## config.mk

```make
export PLATFORM = asap7
export DESIGN_NAME = piso_frame_serializer
export DESIGN_NICKNAME = d
export VERILOG_FILES = /design/src/rtl/piso_frame_serializer.sv
export SDC_FILE = /design/constraint.sdc
export NUM_CORES = 1
export LEC_CHECK = 0
export BUFFER_PORTS_ARGS = -buffer_cell BUFx3_ASAP7_75t_R
export CORE_UTILIZATION = 34
export CORNER = BC
export CTS_BUF_LIST = BUFx2_ASAP7_75t_R
export DETAILED_ROUTE_END_ITERATION = 10
export GPL_ROUTABILITY_DRIVEN = 0
export PLACE_DENSITY = 0.55
export SYNTH_ARGS = -nofsm -noshare
export SYNTH_HDL_FRONTEND = slang
export SYNTH_SLANG_ARGS = --single-unit
```

## constraint.sdc

```tcl
# times in ps, capacitances in fF
create_clock -name clk -period 160 [get_ports clk]
set_input_delay 16 -clock clk [delete_from_list [all_inputs] [get_ports clk]]
set_output_delay 16 -clock clk [all_outputs]
set_load 0.5 [all_outputs]
```

## src/rtl/piso_frame_serializer.sv

```systemverilog
// Parallel-in/serial-out framer: captures one word in IDLE and emits it one bit per cycle.
// Optional even-parity bit after the data bits when SERIALIZER_PARITY_EN is defined.
module piso_frame_serializer #(
    parameter int unsigned WIDTH      = 8,
    parameter int unsigned MSB_FIRST  = 1,
    parameter int unsigned GAP_CYCLES = 0
) (
    input  logic             clk,
    input  logic             reset,
    input  logic [WIDTH-1:0] data_in,
    input  logic             data_valid,
    output logic             data_ready,
    output logic             bit_out,
    output logic             bit_valid,
    output logic             busy,
    output logic             frame_done,
    output logic [15:0]      frame_count
);
    localparam int unsigned CNT_W    = $clog2(WIDTH + 1);
    localparam int unsigned GAP_W    = 4;
    localparam int unsigned GAP_LAST = (GAP_CYCLES > 0) ? GAP_CYCLES - 1 : 0;
    localparam bit          MSB      = (MSB_FIRST != 0);

`ifdef SERIALIZER_PARITY_EN
    typedef enum logic [1:0] {IDLE = 2'd0, SHIFT = 2'd1, GAP = 2'd2, PARITY = 2'd3} state_t;
`else
    typedef enum logic [1:0] {IDLE = 2'd0, SHIFT = 2'd1, GAP = 2'd2} state_t;
`endif

    localparam state_t POST_FRAME = (GAP_CYCLES > 0) ? GAP : IDLE;

    state_t             state, state_n;
    logic [WIDTH-1:0]   shreg, shreg_n;
    logic [CNT_W-1:0]   cnt, cnt_n;
    logic [GAP_W-1:0]   gap_cnt, gap_n;
    logic               ready_n, bit_n, valid_n, busy_n, done_n;
    logic [15:0]        count_n;
`ifdef SERIALIZER_PARITY_EN
    logic               par_q, par_n;
`endif

    // Next bit to send from a word, honouring the configured bit order
    function automatic logic head(input logic [WIDTH-1:0] w);
        return MSB ? w[WIDTH-1] : w[0];
    endfunction

    // Word with the head bit consumed
    function automatic logic [WIDTH-1:0] advance(input logic [WIDTH-1:0] w);
        return MSB ? (w << 1) : (w >> 1);
    endfunction

    // Outputs are registered, so each transition also computes what the next cycle shows
    always_comb begin
        state_n = state;
        shreg_n = shreg;
        cnt_n   = cnt;
        gap_n   = gap_cnt;
        bit_n   = 1'b0;
        valid_n = 1'b0;
        done_n  = 1'b0;
        count_n = frame_count + 16'(frame_done);
`ifdef SERIALIZER_PARITY_EN
        par_n   = par_q;
`endif
        case (state)
            IDLE: begin
                if (data_valid && data_ready) begin
                    state_n = SHIFT;
                    valid_n = 1'b1;
                    bit_n   = head(data_in);
                    shreg_n = advance(data_in);
                    cnt_n   = CNT_W'(1);
`ifdef SERIALIZER_PARITY_EN
                    par_n   = ^data_in;
`endif
                end
            end
            SHIFT: begin
                if (cnt < CNT_W'(WIDTH)) begin
                    valid_n = 1'b1;
                    bit_n   = head(shreg);
                    shreg_n = advance(shreg);
                    cnt_n   = cnt + CNT_W'(1);
`ifndef SERIALIZER_PARITY_EN
                    done_n  = (cnt == CNT_W'(WIDTH - 1));
`endif
                end else begin
`ifdef SERIALIZER_PARITY_EN
                    state_n = PARITY;
                    valid_n = 1'b1;
                    bit_n   = par_q;
                    done_n  = 1'b1;
`else
                    state_n = POST_FRAME;
                    gap_n   = '0;
`endif
                end
            end
`ifdef SERIALIZER_PARITY_EN
            PARITY: begin
                state_n = POST_FRAME;
                gap_n   = '0;
            end
`endif
            GAP: begin
                if (gap_cnt == GAP_W'(GAP_LAST)) begin
                    state_n = IDLE;
                end else begin
                    gap_n = gap_cnt + GAP_W'(1);
                end
            end
            default: state_n = IDLE;
        endcase
        ready_n = (state_n == IDLE);
        busy_n  = (state_n != IDLE);
    end

    // State and registered outputs
    always_ff @(posedge clk or posedge reset) begin
        if (reset) begin
            state       <= IDLE;
            shreg       <= '0;
            cnt         <= '0;
            gap_cnt     <= '0;
            data_ready  <= 1'b0;
            bit_out     <= 1'b0;
            bit_valid   <= 1'b0;
            busy        <= 1'b0;
            frame_done  <= 1'b0;
            frame_count <= '0;
`ifdef SERIALIZER_PARITY_EN
            par_q       <= 1'b0;
`endif
        end else begin
            state       <= state_n;
            shreg       <= shreg_n;
            cnt         <= cnt_n;
            gap_cnt     <= gap_n;
            data_ready  <= ready_n;
            bit_out     <= bit_n;
            bit_valid   <= valid_n;
            busy        <= busy_n;
            frame_done  <= done_n;
            frame_count <= count_n;
`ifdef SERIALIZER_PARITY_EN
            par_q       <= par_n;
`endif
        end
    end
endmodule

```

; ---- Yosys cells after proc, flatten, opt, wreduce, memory -nomap -nowiden
; Index checks and enable logic that the tools add are counted.
[op_classes]
add_sub_neg = 3
magnitude_cmp = 1
eq_ne = 7
mux = 21
reduce_logical = 9
[ops]
columns = cell, count
row1 = adder 16 x 1 -> 16 bit, 1
row2 = two-way mux 4 bit, 4
row3 = two-way mux 8 bit, 2
row4 = case mux 4 bit (2 select lines), 2
row5 = case mux 8 bit (2 select lines), 1
row6 = "adder 4 x 1 -> 4 bit, second input constant", 2
row7 = "inequality test 2 bit, second input constant", 4
row8 = two-way mux 1 bit, 6
row9 = two-way mux 2 bit, 3
row10 = case mux 2 bit (3 select lines), 1
row11 = AND reduction 3 bit, 2
row12 = nonzero test 2 bit, 3
row13 = "equality test 4 x 3 -> 1 bit, second input constant", 1
row14 = zero test 2 bit, 2
row15 = zero test 4 bit, 1
row16 = "< comparator 4 bit, second input constant", 1
row17 = case mux 1 bit (2 select lines), 2
row18 = "equality test 2 x 1 -> 1 bit, second input constant", 1
row19 = "equality test 2 bit, second input constant", 1
row20 = logical AND 1 bit, 1
[totals]
regBits = 39
input_bits = 11
output_inout_bits = 21

; ---- Longest topological paths before layout
; Gate-level depths: netlist of run 1.
[logic_depth]
ltp_word = 4
mapped_depth = 6

; ---- Least setup slack after synthesis of run 1
; Ideal clock, no wire load.
[synth_timing]
kind = flip-flop to flip-flop
from = register frame_done
to = register frame_count[12]
arrival_ps = 163.6
required_time_ps = 144.8
setup_slack_ps = -18.8
stages_incl_launch_ff = 5
cell_sequence = DFFASRHQNx1 -> OR4x2 -> OR3x2 -> OR4x1 -> XNOR2x1
[synth_via]
elab_chain_cells = 1
[synth_rtl]
columns = item, line_no
row1 = start: declaration, 16  ; output logic frame_done,
row2 = start signal: assignment, 143  ; frame_done <= done_n;
row3 = adder 16 x 1 -> 16 bit, 61  ; count_n = frame_count + 16'(frame_done);
row4 = net count_n[12], 37  ; logic [15:0] count_n;
row5 = end signal: assignment, 144  ; frame_count <= count_n;
row6 = end: declaration, 17  ; output logic [15:0] frame_count
; The timed path passes the listed nets, and every way through them passes these cells.
; A chain may end at the register's enable or synchronous reset.

; ---- Worst setup path in the final report of run 1
[layout_timing]
from = register frame_count[2]
to = register frame_count[15]
[layout_via]
elab_chain_cells = 1
[layout_rtl]
columns = item, line_no
row1 = adder 16 x 1 -> 16 bit, 61
row2 = net count_n[15], 37
; The timed path passes the listed nets, and every way through them passes these cells.

==> metrics, run 1 <==
clk sinks=37; maximum clock rate=5971 MHz; critical path class=reg -> reg; Die Width=roughly 11 um; Ant. Diodes=0; clock share of power=0.148; Relative slew margins=0.7413; Util after Layout=0.4770; via count=roughly 2,000; number of global-route vias before repair=about 1,800; RSZ-0062 raised after global routing=true; peak supply drop=around 6400 uV; Period minus WS final=167.5 ps; # setup viols final=9; Worst setup SP type=flop; core area=approximately 76 um^2; layout net count=about 290; clock root cell=BUFx2; WP data required=186 ps; Routed WL=497 um; sequential power share=0.353; Comb pwr share=0.499; synthesized flop and latch total=37; initial drt markers=76; CTS tree=built; antenna viol nets, final=0; FFs w/ async S/R, synth=1.000; row count=32; CTS max path bufs=2; Die Ht=roughly 11 um; total iterations of the first detailed-routing run=2; largest net degree at the start of global routing=38; library cells used by synthesis=30; Yosys warning total=1; Max Cap Viol=0; Final period util=1.047; simple-gate area share of the yosys netlist=0.1535; xor and xnor fraction of the mapped netlist area=0.06805; leakage power=a little under 20 nW; gr usage total=0.05329; Worst Hold Class=in -> reg; dominant combinational cell family by area after synthesis=compound AO/OA/AOI/OAI gates; first-pass GRT wire length=slightly above 800 um; crit end category=flop; Int Power=about 0.76 mW; vias per cell=~5.7; GRT overflow=0; DRC errors left=0; crit path max fanout=7; WL M3=about 230 um; synthesized area=roughly 27 um^2; synthesized-area fraction occupied by adder cells=0; skew final=3.028 ps; Reg clk slew, reported paths=between 20 and 30 ps; Worst Tran Pin Value=slightly above 80 ps; Starting Density=0.3522; pwr dens=32,700 mW/mm^2; WL M4=roughly 46 um; Mapped Cells=between 150 and 200; wl on M2=203 um; min setup slack post-route=-7.475 ps; count of final hold-check violations=0; wire per inst=1.432 um; switching share of power=0.3581; die footprint=between 100 and 150 um^2; compound-gate portion of the synthesized area=0.1704; max-slew violations=0; Place WS=-6.425 ps; CTS Buf Count=5; sequential area share after synthesis=0.5237; Worst-Skew Late Latency=between 30 and 40 ps; Area after DPL=35.02 um^2; share of layout cells above drive strength 1=0.4170; I/O Buffers=31; failing checks=negative setup slack; fin area=around 36 um^2; # fillers=416; Post-Syn Area per Cell=between 0.1 and 0.15 um^2; Layout area overhead=35.44%; post-DP HPWL=375.6 um; Psw=0.4247 mW; Top Ports=32; most common flop cell mapped by yosys=DFFASRHQNx1; Worst Path Arrival=approximately 190 ps; max layer used=M5; H-tree Lvls=2; status=finished, violations left
## registers in the layout, indices dropped and copies added, names as in the netlist, 4 cells and up
signal / count
shreg: 7
frame_count: 16
cnt: 4
gap_cnt: 4
## placed cells by master, fill, tap and decap left out, drive strengths merged
cell / n
OR5: 1
XNOR2: 10
AOI21: 2
AO21: 6
NAND2: 2
TIEHI: 37
INV: 43
XOR2: 1
AO32: 3
AND2: 8
OAI21: 8
OA211: 2
OR3: 13
AND4: 2
OA21: 14
AND5: 1
OR2: 2
DFFASRHQN: 37
AO22: 1
AO221: 5
BUF: 71
AND3: 6
OR4: 8
## critical path, stage by stage (launching register included)
cell and delay, ps:
DFFASRHQNx1 46, OR4x2 35, OR3x2 32, OR4x1 31, XNOR2x1 10
## worst paths after layout
| kind | startpoint | to | slack [ps] | cells past startpoint |
|---|---|---|---|---|
| worst max-delay path | frame_count[2]$_DFF_PP0_ | frame_count[15]$_DFF_PP0_ | -7 | 4 |
| worst min-delay path | data_in[1] | shreg[2]$_DFFE_PP0P_ | 7 | 5 |
| worst max register to register | frame_count[2]$_DFF_PP0_ | frame_count[15]$_DFF_PP0_ | -7 | 4 |
| worst min register to register | frame_count[15]$_DFF_PP0_ | frame_count[15]$_DFF_PP0_ | 43 | 2 |
| max in group asynchronous | reset | frame_count[1]$_DFF_PP0_ | 126 | 4 |
| min in group asynchronous | reset | frame_count[14]$_DFF_PP0_ | 12 | 4 |
## Yosys cell counts (2+ instances only)
| cell | count | area share |
|---|---|---|
| OA21x2 | 14 | 0.053 |
| DFFASRHQNx1 | 37 | 0.52 |
| AO32x1 | 3 | 0.013 |
| OR3x2 | 3 | 0.011 |
| OR2x2 | 2 | 0.0065 |
| XNOR2x1 | 4 | 0.026 |
| OAI21x1 | 8 | 0.035 |
| INVx1 | 39 | 0.064 |
| AND2x2 | 8 | 0.026 |
| OR3x4 | 2 | 0.0098 |
| BUFx2 | 4 | 0.011 |
| AND4x1 | 2 | 0.0076 |
| AOI21x1 | 2 | 0.0087 |
| AO21x1 | 6 | 0.020 |
| NAND2x1 | 2 | 0.0065 |
| AO221x1 | 5 | 0.027 |
| AND3x1 | 6 | 0.020 |
| XNOR2x2 | 6 | 0.036 |
| OR4x1 | 7 | 0.027 |
| OA211x2 | 2 | 0.0087 |
| OR3x1 | 8 | 0.026 |
## final cells by class
type	count	area [um^2]	area share
Sequential cell	37	14.03	0.3867
Clock buffer	6	0.4374	0.01206
Inverter	41	1.881	0.05185
Tap cell	64	1.866	0.05145
Timing Repair Buffer	65	5.715	0.1576
Clock inverter	2	0.1312	0.003617
Tie cell	37	1.618	0.04461
Multi-Input combinational cell	95	10.60	0.2922
## cells by family after synthesis
group                  Yosys count
flip-flops                      37
XOR/XNOR                        11
buffers and inverters           46
AO/OA/AOI/OAI                   41
other                            1
AND/OR/NAND/NOR                 43
## through the flow
stage | setup TNS, ps | std cells | hold slack [ps] | total power [mW]
detailed placement | -22.77 | 332 | 29.80 | 1.005
CTS | -37.67 | 347 | 6.493 | 1.184
floorplan | -121.4 | 215 | 17.98 | 0.8328
global placement | -17.71 | 332 | 29.52 | 1.004
finish | -41.57 | 347 | 6.736 | 1.186
global route | -79.07 | 347 | 6.727 | 1.231
## repair_timing
item	in CTS	in global routing
setup buffers	1	0
gates resized for setup	2	4
hold buffers	6	0
hold endpoints to repair	6	0
setup endpoints to repair	16	15
pin swaps	6	3
## routing by layer
metal  GRT usage  vias to the layer above
M2        0.1238                     1103
M3       0.09954                       92
M6             0                        0
M4       0.02140                       19
M5       0.01701                        0
M1             -                      759
M7             0                        -
## power groups by stage
stage          combinational, mW  sequential (mW)  clock (mW)
3_5_place_dp               0.579            0.426           0
5_1_grt                    0.618            0.423       0.190
6_report                   0.591            0.419       0.176
4_1_cts                    0.585            0.419       0.180
2_1_floorplan              0.401            0.432           0
3_3_place_gp               0.579            0.425           0
(Power assumes the default switching activity.)
==> run 2: changes to the inputs <==
--- a/config.mk
+++ b/config.mk
@@ -8,7 +8,8 @@
 export BUFFER_PORTS_ARGS = -buffer_cell BUFx3_ASAP7_75t_R
 export CORE_UTILIZATION = 34
 export CORNER = BC
-export CTS_BUF_LIST = BUFx2_ASAP7_75t_R
+export CTS_BUF_LIST = BUFx4_ASAP7_75t_R
+export CTS_CLUSTER_DIAMETER = 5
 export DETAILED_ROUTE_END_ITERATION = 10
 export GPL_ROUTABILITY_DRIVEN = 0
 export PLACE_DENSITY = 0.55
==> metrics, run 2 (synthesis results as in run 1) <==
# fillers=414 (was 416); Reg clk slew, reported paths=18 ps (was 27 ps); GRT overflow=0 (unchanged); gr usage total=0.05346 (was 0.05329); core area=76.05 um^2 (unchanged); # setup viols final=8 (was 9); largest net degree at the start of global routing=38 (unchanged); min setup slack post-route=-5.910 ps (was -7.475 ps); die footprint=118.3 um^2 (unchanged); antenna viol nets, final=0 (unchanged); number of global-route vias before repair=1,782 (was 1,766); wl on M2=204 um (was 203 um); Relative slew margins=0.7378 (was 0.7413); Starting Density=0.3522 (unchanged); Die Ht=10.88 um (unchanged); row count=32 (unchanged); peak supply drop=6598 uV (was 6384 uV); initial drt markers=62 (was 76); WL M4=46 um (unchanged); crit path max fanout=7 (unchanged); Worst Hold Class=in -> reg (unchanged); I/O Buffers=31 (unchanged); count of final hold-check violations=0 (unchanged); Worst Tran Pin Value=83.91 ps (was 82.79 ps); Regs by FF count=frame_count: 16 flops, shreg: 7 flops (unchanged); Ant. Diodes=0 (unchanged); Worst R2R Path Depth=4 (unchanged); Worst setup SP type=flop (unchanged); share of layout cells above drive strength 1=0.4134 (was 0.4170); critical path class=reg -> reg (unchanged); Register Area=14.03 um^2 (unchanged); leakage power=19.73 nW (was 19.57 nW); clock root cell=BUFx4 (was BUFx2); maximum clock rate=6027 MHz (was 5971 MHz); first-pass GRT wire length=833 um (was 828 um); Period minus WS final=165.9 ps (was 167.5 ps); Worst Path Arrival=194 ps (about the same); Routed WL=496 um (was 497 um); post-DP HPWL=375.6 um (unchanged); status=finished, violations left (unchanged); WP data required=188 ps (was 186 ps); layout net count=293 (unchanged); TNS Setup=-30.04 ps (was -41.57 ps); max-slew violations=0 (unchanged); DRC errors left=0 (unchanged); Worst-Skew Late Latency=41 ps (was 39 ps); Layout area overhead=36.04% (was 35.44%); via count=1,992 (was 1,973); Overall Power=1.227 mW (was 1.186 mW); Biggest register=frame_count (unchanged); Largest register FFs=16 (unchanged); area taken by multi-input logic gates=10.59 um^2 (was 10.60 um^2); pwr dens=33,660 mW/mm^2 (was 32,700 mW/mm^2); failing checks=negative setup slack (unchanged); vias per cell=5.741 (was 5.686); total iterations of the first detailed-routing run=2 (unchanged); clk sinks=37 (unchanged); Die Width=10.88 um (unchanged); CTS max path bufs=2 (unchanged); Top Ports=32 (unchanged); WHS Path Cells=5 (unchanged); commonest cells after routing, fill and taps aside=BUFx3, INVx1, DFFASRHQNx1, TIEHIx1, OA21x2 (unchanged); Max Cap Viol=0 (unchanged); WL M3=231 um (was 232 um); commonest non-fill, non-tap cell in the layout=BUFx3 (unchanged); Final period util=1.037 (was 1.047); skew final=2.023 ps (was 3.028 ps); wire per inst=1.429 um (was 1.432 um); RSZ-0062 raised after global routing=true (unchanged); CTS Buf Count=5 (unchanged); H-tree Lvls=2 (unchanged); crit end category=flop (unchanged); CTS tree=built (unchanged)
[run 2: worst max-delay path: stages, from the launching register on]
cell	delay, ps
DFFASRHQNx1	44
OR4x2	35
OR3x2	32
OR4x1	31
XNOR2x1	10
[run 2: power breakdown]
group	total (mW)	internal (mW)	switching, mW	leakage [nW]
clock network	0.216	0.0950	0.121	0.538
logic	0.590	0.330	0.261	15.2
registers	0.420	0.376	0.0442	3.94
[run 2: path summary, 6_finish.rpt]
check	start	to	slack, ps
setup / recovery	frame_count[2]$_DFF_PP0_	frame_count[15]$_DFF_PP0_	-6
setup reg to reg	frame_count[2]$_DFF_PP0_	frame_count[15]$_DFF_PP0_	-6
hold reg to reg	frame_count[15]$_DFF_PP0_	frame_count[15]$_DFF_PP0_	43
min in group asynchronous	reset	frame_count[14]$_DFF_PP0_	11
max in group asynchronous	reset	bit_valid$_DFF_PP0_	128
hold / removal	data_in[1]	shreg[2]$_DFFE_PP0P_	6
[run 2: timing repair]
| item | in CTS | in global routing |
|---|---|---|
| gates resized for setup | 1 | 4 |
| hold buffers | 6 | 0 |
| hold endpoints to repair | 7 | 0 |
| cloned | 0 | 0 |
| setup buffers | 1 | 0 |
| pin swaps | 4 | 5 |
| endpoints found under the setup margin | 14 | 15 |
[run 2: routing by layer]
metal | GRT usage | share of wire | vias up
M2 | 0.1229 | 0.41 | 1112
M3 | 0.1011 | 0.47 | 103
M1 | - | - | 759
M5 | 0.01701 | 0.028 | 0
M7 | 0 | 0 | -
M6 | 0 | 0 | 0
M4 | 0.02140 | 0.093 | 18
[run 2: final cells by class]
| type | count | share of cell area |
|---|---|---|
| clock buffers | 6 | 0.01681 |
| clock inverters | 2 | 0.003601 |
| multi-input cells | 95 | 0.2905 |
| repair buffers | 65 | 0.1569 |
| inverters | 41 | 0.05162 |
| flip-flops and latches | 37 | 0.3850 |
| well taps | 64 | 0.05122 |
| tie cells | 37 | 0.04442 |
[run 2: stage by stage]
step | hold WS (ps) | worst slack (ps) | instances | area, um^2 | util
after CTS | 5.749 | -6.208 | 347 | 36.30 | 0.4774
after detailed placement | 29.80 | -6.425 | 332 | 35.02 | 0.4605
after floorplan | 17.98 | -18.67 | 215 | 28.49 | -
after global placement | 29.52 | -5.940 | 332 | 35.02 | 0.4605
after global routing | 5.559 | -10.12 | 347 | 36.44 | 0.4791
final | 5.909 | -5.910 | 347 | 36.44 | 0.4791
==> run 3: changes to the inputs <==
--- a/config.mk
+++ b/config.mk
@@ -5,6 +5,7 @@
 export SDC_FILE = /design/constraint.sdc
 export NUM_CORES = 1
 export LEC_CHECK = 0
+export ABC_AREA = 1
 export BUFFER_PORTS_ARGS = -buffer_cell BUFx3_ASAP7_75t_R
 export CORE_UTILIZATION = 34
 export CORNER = BC
@@ -12,7 +13,7 @@
 export CTS_CLUSTER_DIAMETER = 5
 export DETAILED_ROUTE_END_ITERATION = 10
 export GPL_ROUTABILITY_DRIVEN = 0
-export PLACE_DENSITY = 0.55
+export PLACE_DENSITY = 0.54
 export SYNTH_ARGS = -nofsm -noshare
 export SYNTH_HDL_FRONTEND = slang
 export SYNTH_SLANG_ARGS = --single-unit
==> metrics, run 3 <==
status=finished, violations left (unchanged); failing checks=negative hold slack (was negative setup slack); first-pass GRT wire length=844 um (was 833 um); Worst setup SP type=flop (unchanged); Biggest register=frame_count (unchanged); Largest register FFs=16 (unchanged); crit end category=flop (unchanged); final std cells w/o fill=396 (was 347); placed cells=376 (was 332); pwr dens=32,660 mW/mm^2 (was 33,660 mW/mm^2); gr usage total=0.04727 (was 0.05346); CP most frequent cell=NAND2x2; antenna viol nets, final=0 (unchanged); RR Startpoint=state[1]$_DFF_PP0_ (was frame_count[2]$_DFF_PP0_); cell family with most CP delay=flip-flops (was simple AND/OR/NAND/NOR gates); Yosys warning total=1 (unchanged); TNS Setup=0 ps (was -30.04 ps); Starting Density=0.3512 (was 0.3522); Overall Power=1.345 mW (was 1.227 mW); GRT busiest layer=M2 (unchanged); # setup viols final=0 (was 8); CTS tree=built (unchanged); Regs by FF count=frame_count: 16 flops, shreg: 7 flops (unchanged); H-tree Lvls=2 (unchanged); Period minus WS final=156.9 ps (was 165.9 ps); count of final hold-check violations=4 (was 0); GR Layer Usage M2=0.1051 (was 0.1229); vias per cell=5.111 (was 5.741); fin area=41.19 um^2 (was 36.44 um^2); commonest cells after routing, fill and taps aside=BUFx3, INVx1, DFFASRHQNx1, TIEHIx1, NAND2x1 (was BUFx3, INVx1, DFFASRHQNx1, TIEHIx1, OA21x2); Worst Path Arrival=185 ps (was 194 ps); CTS max path bufs=2 (unchanged); Worst Tran Pin Value=84.96 ps (was 83.91 ps); Worst Path Buf+Inv=1 (was 0); Layout area overhead=29.11% (was 36.04%); critical path class=reg -> reg (unchanged); Worst path slowest cell=DFFASRHQNx1 (unchanged); Die Ht=11.69 um (was 10.88 um); Mapped Cells=224 (was 179); Ant. Diodes=0 (unchanged); Place WS=4.279 ps (was -6.425 ps); clock root cell=BUFx4 (unchanged); post-DP HPWL=378 um (was 375.6 um); synthesized flop and latch total=37 (unchanged); maximum clock rate=6374 MHz (was 6027 MHz); GRT overflow=0 (unchanged); WP data required=188 ps (about the same); Worst-Skew Late Latency=41 ps (about the same); min setup slack post-route=3.121 ps (was -5.910 ps); core area=90.83 um^2 (was 76.05 um^2); most common flop cell mapped by yosys=DFFASRHQNx1 (unchanged); sequential area share after synthesis=0.4397 (was 0.5237); DRC errors left=0 (unchanged); Area after DPL=39.45 um^2 (was 35.02 um^2); CTS Buf Count=5 (unchanged); dominant cells by area after synthesis=DFFASRHQNx1, NAND2x1, NOR2x1 (was DFFASRHQNx1, INVx1, OA21x2); I/O Buffers=31 (unchanged); layout net count=336 (was 293); hold slack=-1.103 ps (was 5.909 ps); Routed WL=496 um (unchanged); CP peak stage delay=58 ps (was 44 ps); initial drt markers=35 (was 62); wire per inst=1.253 um (was 1.429 um); RSZ-0062 raised after global routing=true (unchanged); Reg clk slew, reported paths=17 ps (was 18 ps); number of global-route vias before repair=1,900 (was 1,782); # fillers=495 (was 414); leakage power=21.32 nW (was 19.73 nW); Util after Layout=0.4535 (was 0.4791); share of layout cells above drive strength 1=0.3344 (was 0.4134); skew final=2.270 ps (was 2.023 ps); largest net degree at the start of global routing=38 (unchanged); Die Width=11.69 um (was 10.88 um); Top Ports=32 (unchanged); FFs w/ async S/R, synth=1.000 (unchanged); Relative slew margins=0.7345 (was 0.7378); Final period util=0.9805 (was 1.037); commonest non-fill, non-tap cell in the layout=BUFx3 (unchanged); clk sinks=37 (unchanged); Max Cap Viol=0 (unchanged); Post-Syn Area per Cell=0.1424 um^2 (was 0.1496 um^2); library cells used by synthesis=26 (was 30); M3 Resource Use GR=0.09381 (was 0.1011); max-slew violations=0 (unchanged); Worst Hold Class=in -> async (was in -> reg); row count=35 (was 32); peak supply drop=11,060 uV (was 6598 uV); total iterations of the first detailed-routing run=3 (was 2); via count=2,024 (was 1,992); Worst setup startpoint=state[1]$_DFF_PP0_ (was frame_count[2]$_DFF_PP0_); Synth area leader=DFFASRHQNx1 (unchanged); count leader, synth=INVx1 (unchanged); CP Cell Sequence=NAND2x2 -> BUFx4f -> NAND2x1 -> OAI21x1 -> NAND2x2 -> NAND2x2 (was OR4x2 -> OR3x2 -> OR4x1 -> XNOR2x1); synthesized area=31.90 um^2 (was 26.78 um^2); die footprint=136.6 um^2 (was 118.3 um^2); Synth top cells by count=INVx1, DFFASRHQNx1, NAND2x1 (was INVx1, DFFASRHQNx1, OA21x2); Synth top area share=0.4397 (was 0.5237); M4 Usage GRT=0.02010 (was 0.02140); crit path max fanout=14 (was 7)
==> run 3: what timing repair did <==
action	in CTS	in global routing
resized for setup	0	1
endpoints found under the setup margin	1	12
setup buffers	2	5
pin swaps	0	5
hold buffers	3	2
hold endpoints to repair	2	2
==> run 3: layout make-up <==
class	count	area, um^2	area share
clock inverter	2	0.1166	0.002832
sequential	37	14.03	0.3405
timing repair buffer	62	5.555	0.1349
tie	37	1.618	0.03929
tap	70	2.041	0.04956
clock buffer	6	0.6124	0.01487
multi-input combinational	132	14.90	0.3618
inverter	50	2.318	0.05628
==> run 3: final timing paths <==
kind | end | slack (ps) | depth (start not counted)
max in group asynchronous | shreg[5]$_DFFE_PP0P_ | 140 | 3
worst min-delay path | frame_count[2]$_DFF_PP0_ | -1 | 3
worst min register to register | bit_out$_DFF_PP0_ | 40 | 1
worst max-delay path | shreg[7]$_DFFE_PP0P_ | 3 | 6
worst max register to register | shreg[7]$_DFFE_PP0P_ | 3 | 6
min in group clk | shreg[3]$_DFFE_PP0P_ | 1 | 5
==> run 3: cells by family (layout without fill, tap and decap cells) <==
group	after synthesis	count (layout)	synth area share
DFF	37	37	0.4397
AOI/OAI and AO/OA	24	24	0.08867
other	1	37	0.001371
xor gates and xnor gates	13	13	0.06536
and+or+nand+nor	95	95	0.3112
buffers and inverters	54	120	0.09369
==> run 3: metal layers <==
metal | part of all wire | wire length, um | up-vias
M7 | 0 | 0 | -
M6 | 0 | 0 | 0
M5 | 0.024 | 12 | 0
M4 | 0.079 | 39 | 17
M3 | 0.48 | 238 | 63
M2 | 0.42 | 206 | 1122
M1 | - | - | 822
==> run 3: tightest hold or removal path: stages <==
cell	delay [ps]
BUFx3	10
INVx1	5
BUFx3	37
==> run 3: power breakdown <==
part / total, mW / internal [mW] / leakage (nW) / switching [mW]
registers: 0.443 / 0.373 / 3.91 / 0.0696
logic: 0.688 / 0.296 / 16.9 / 0.392
clock network: 0.215 / 0.0937 / 0.522 / 0.121
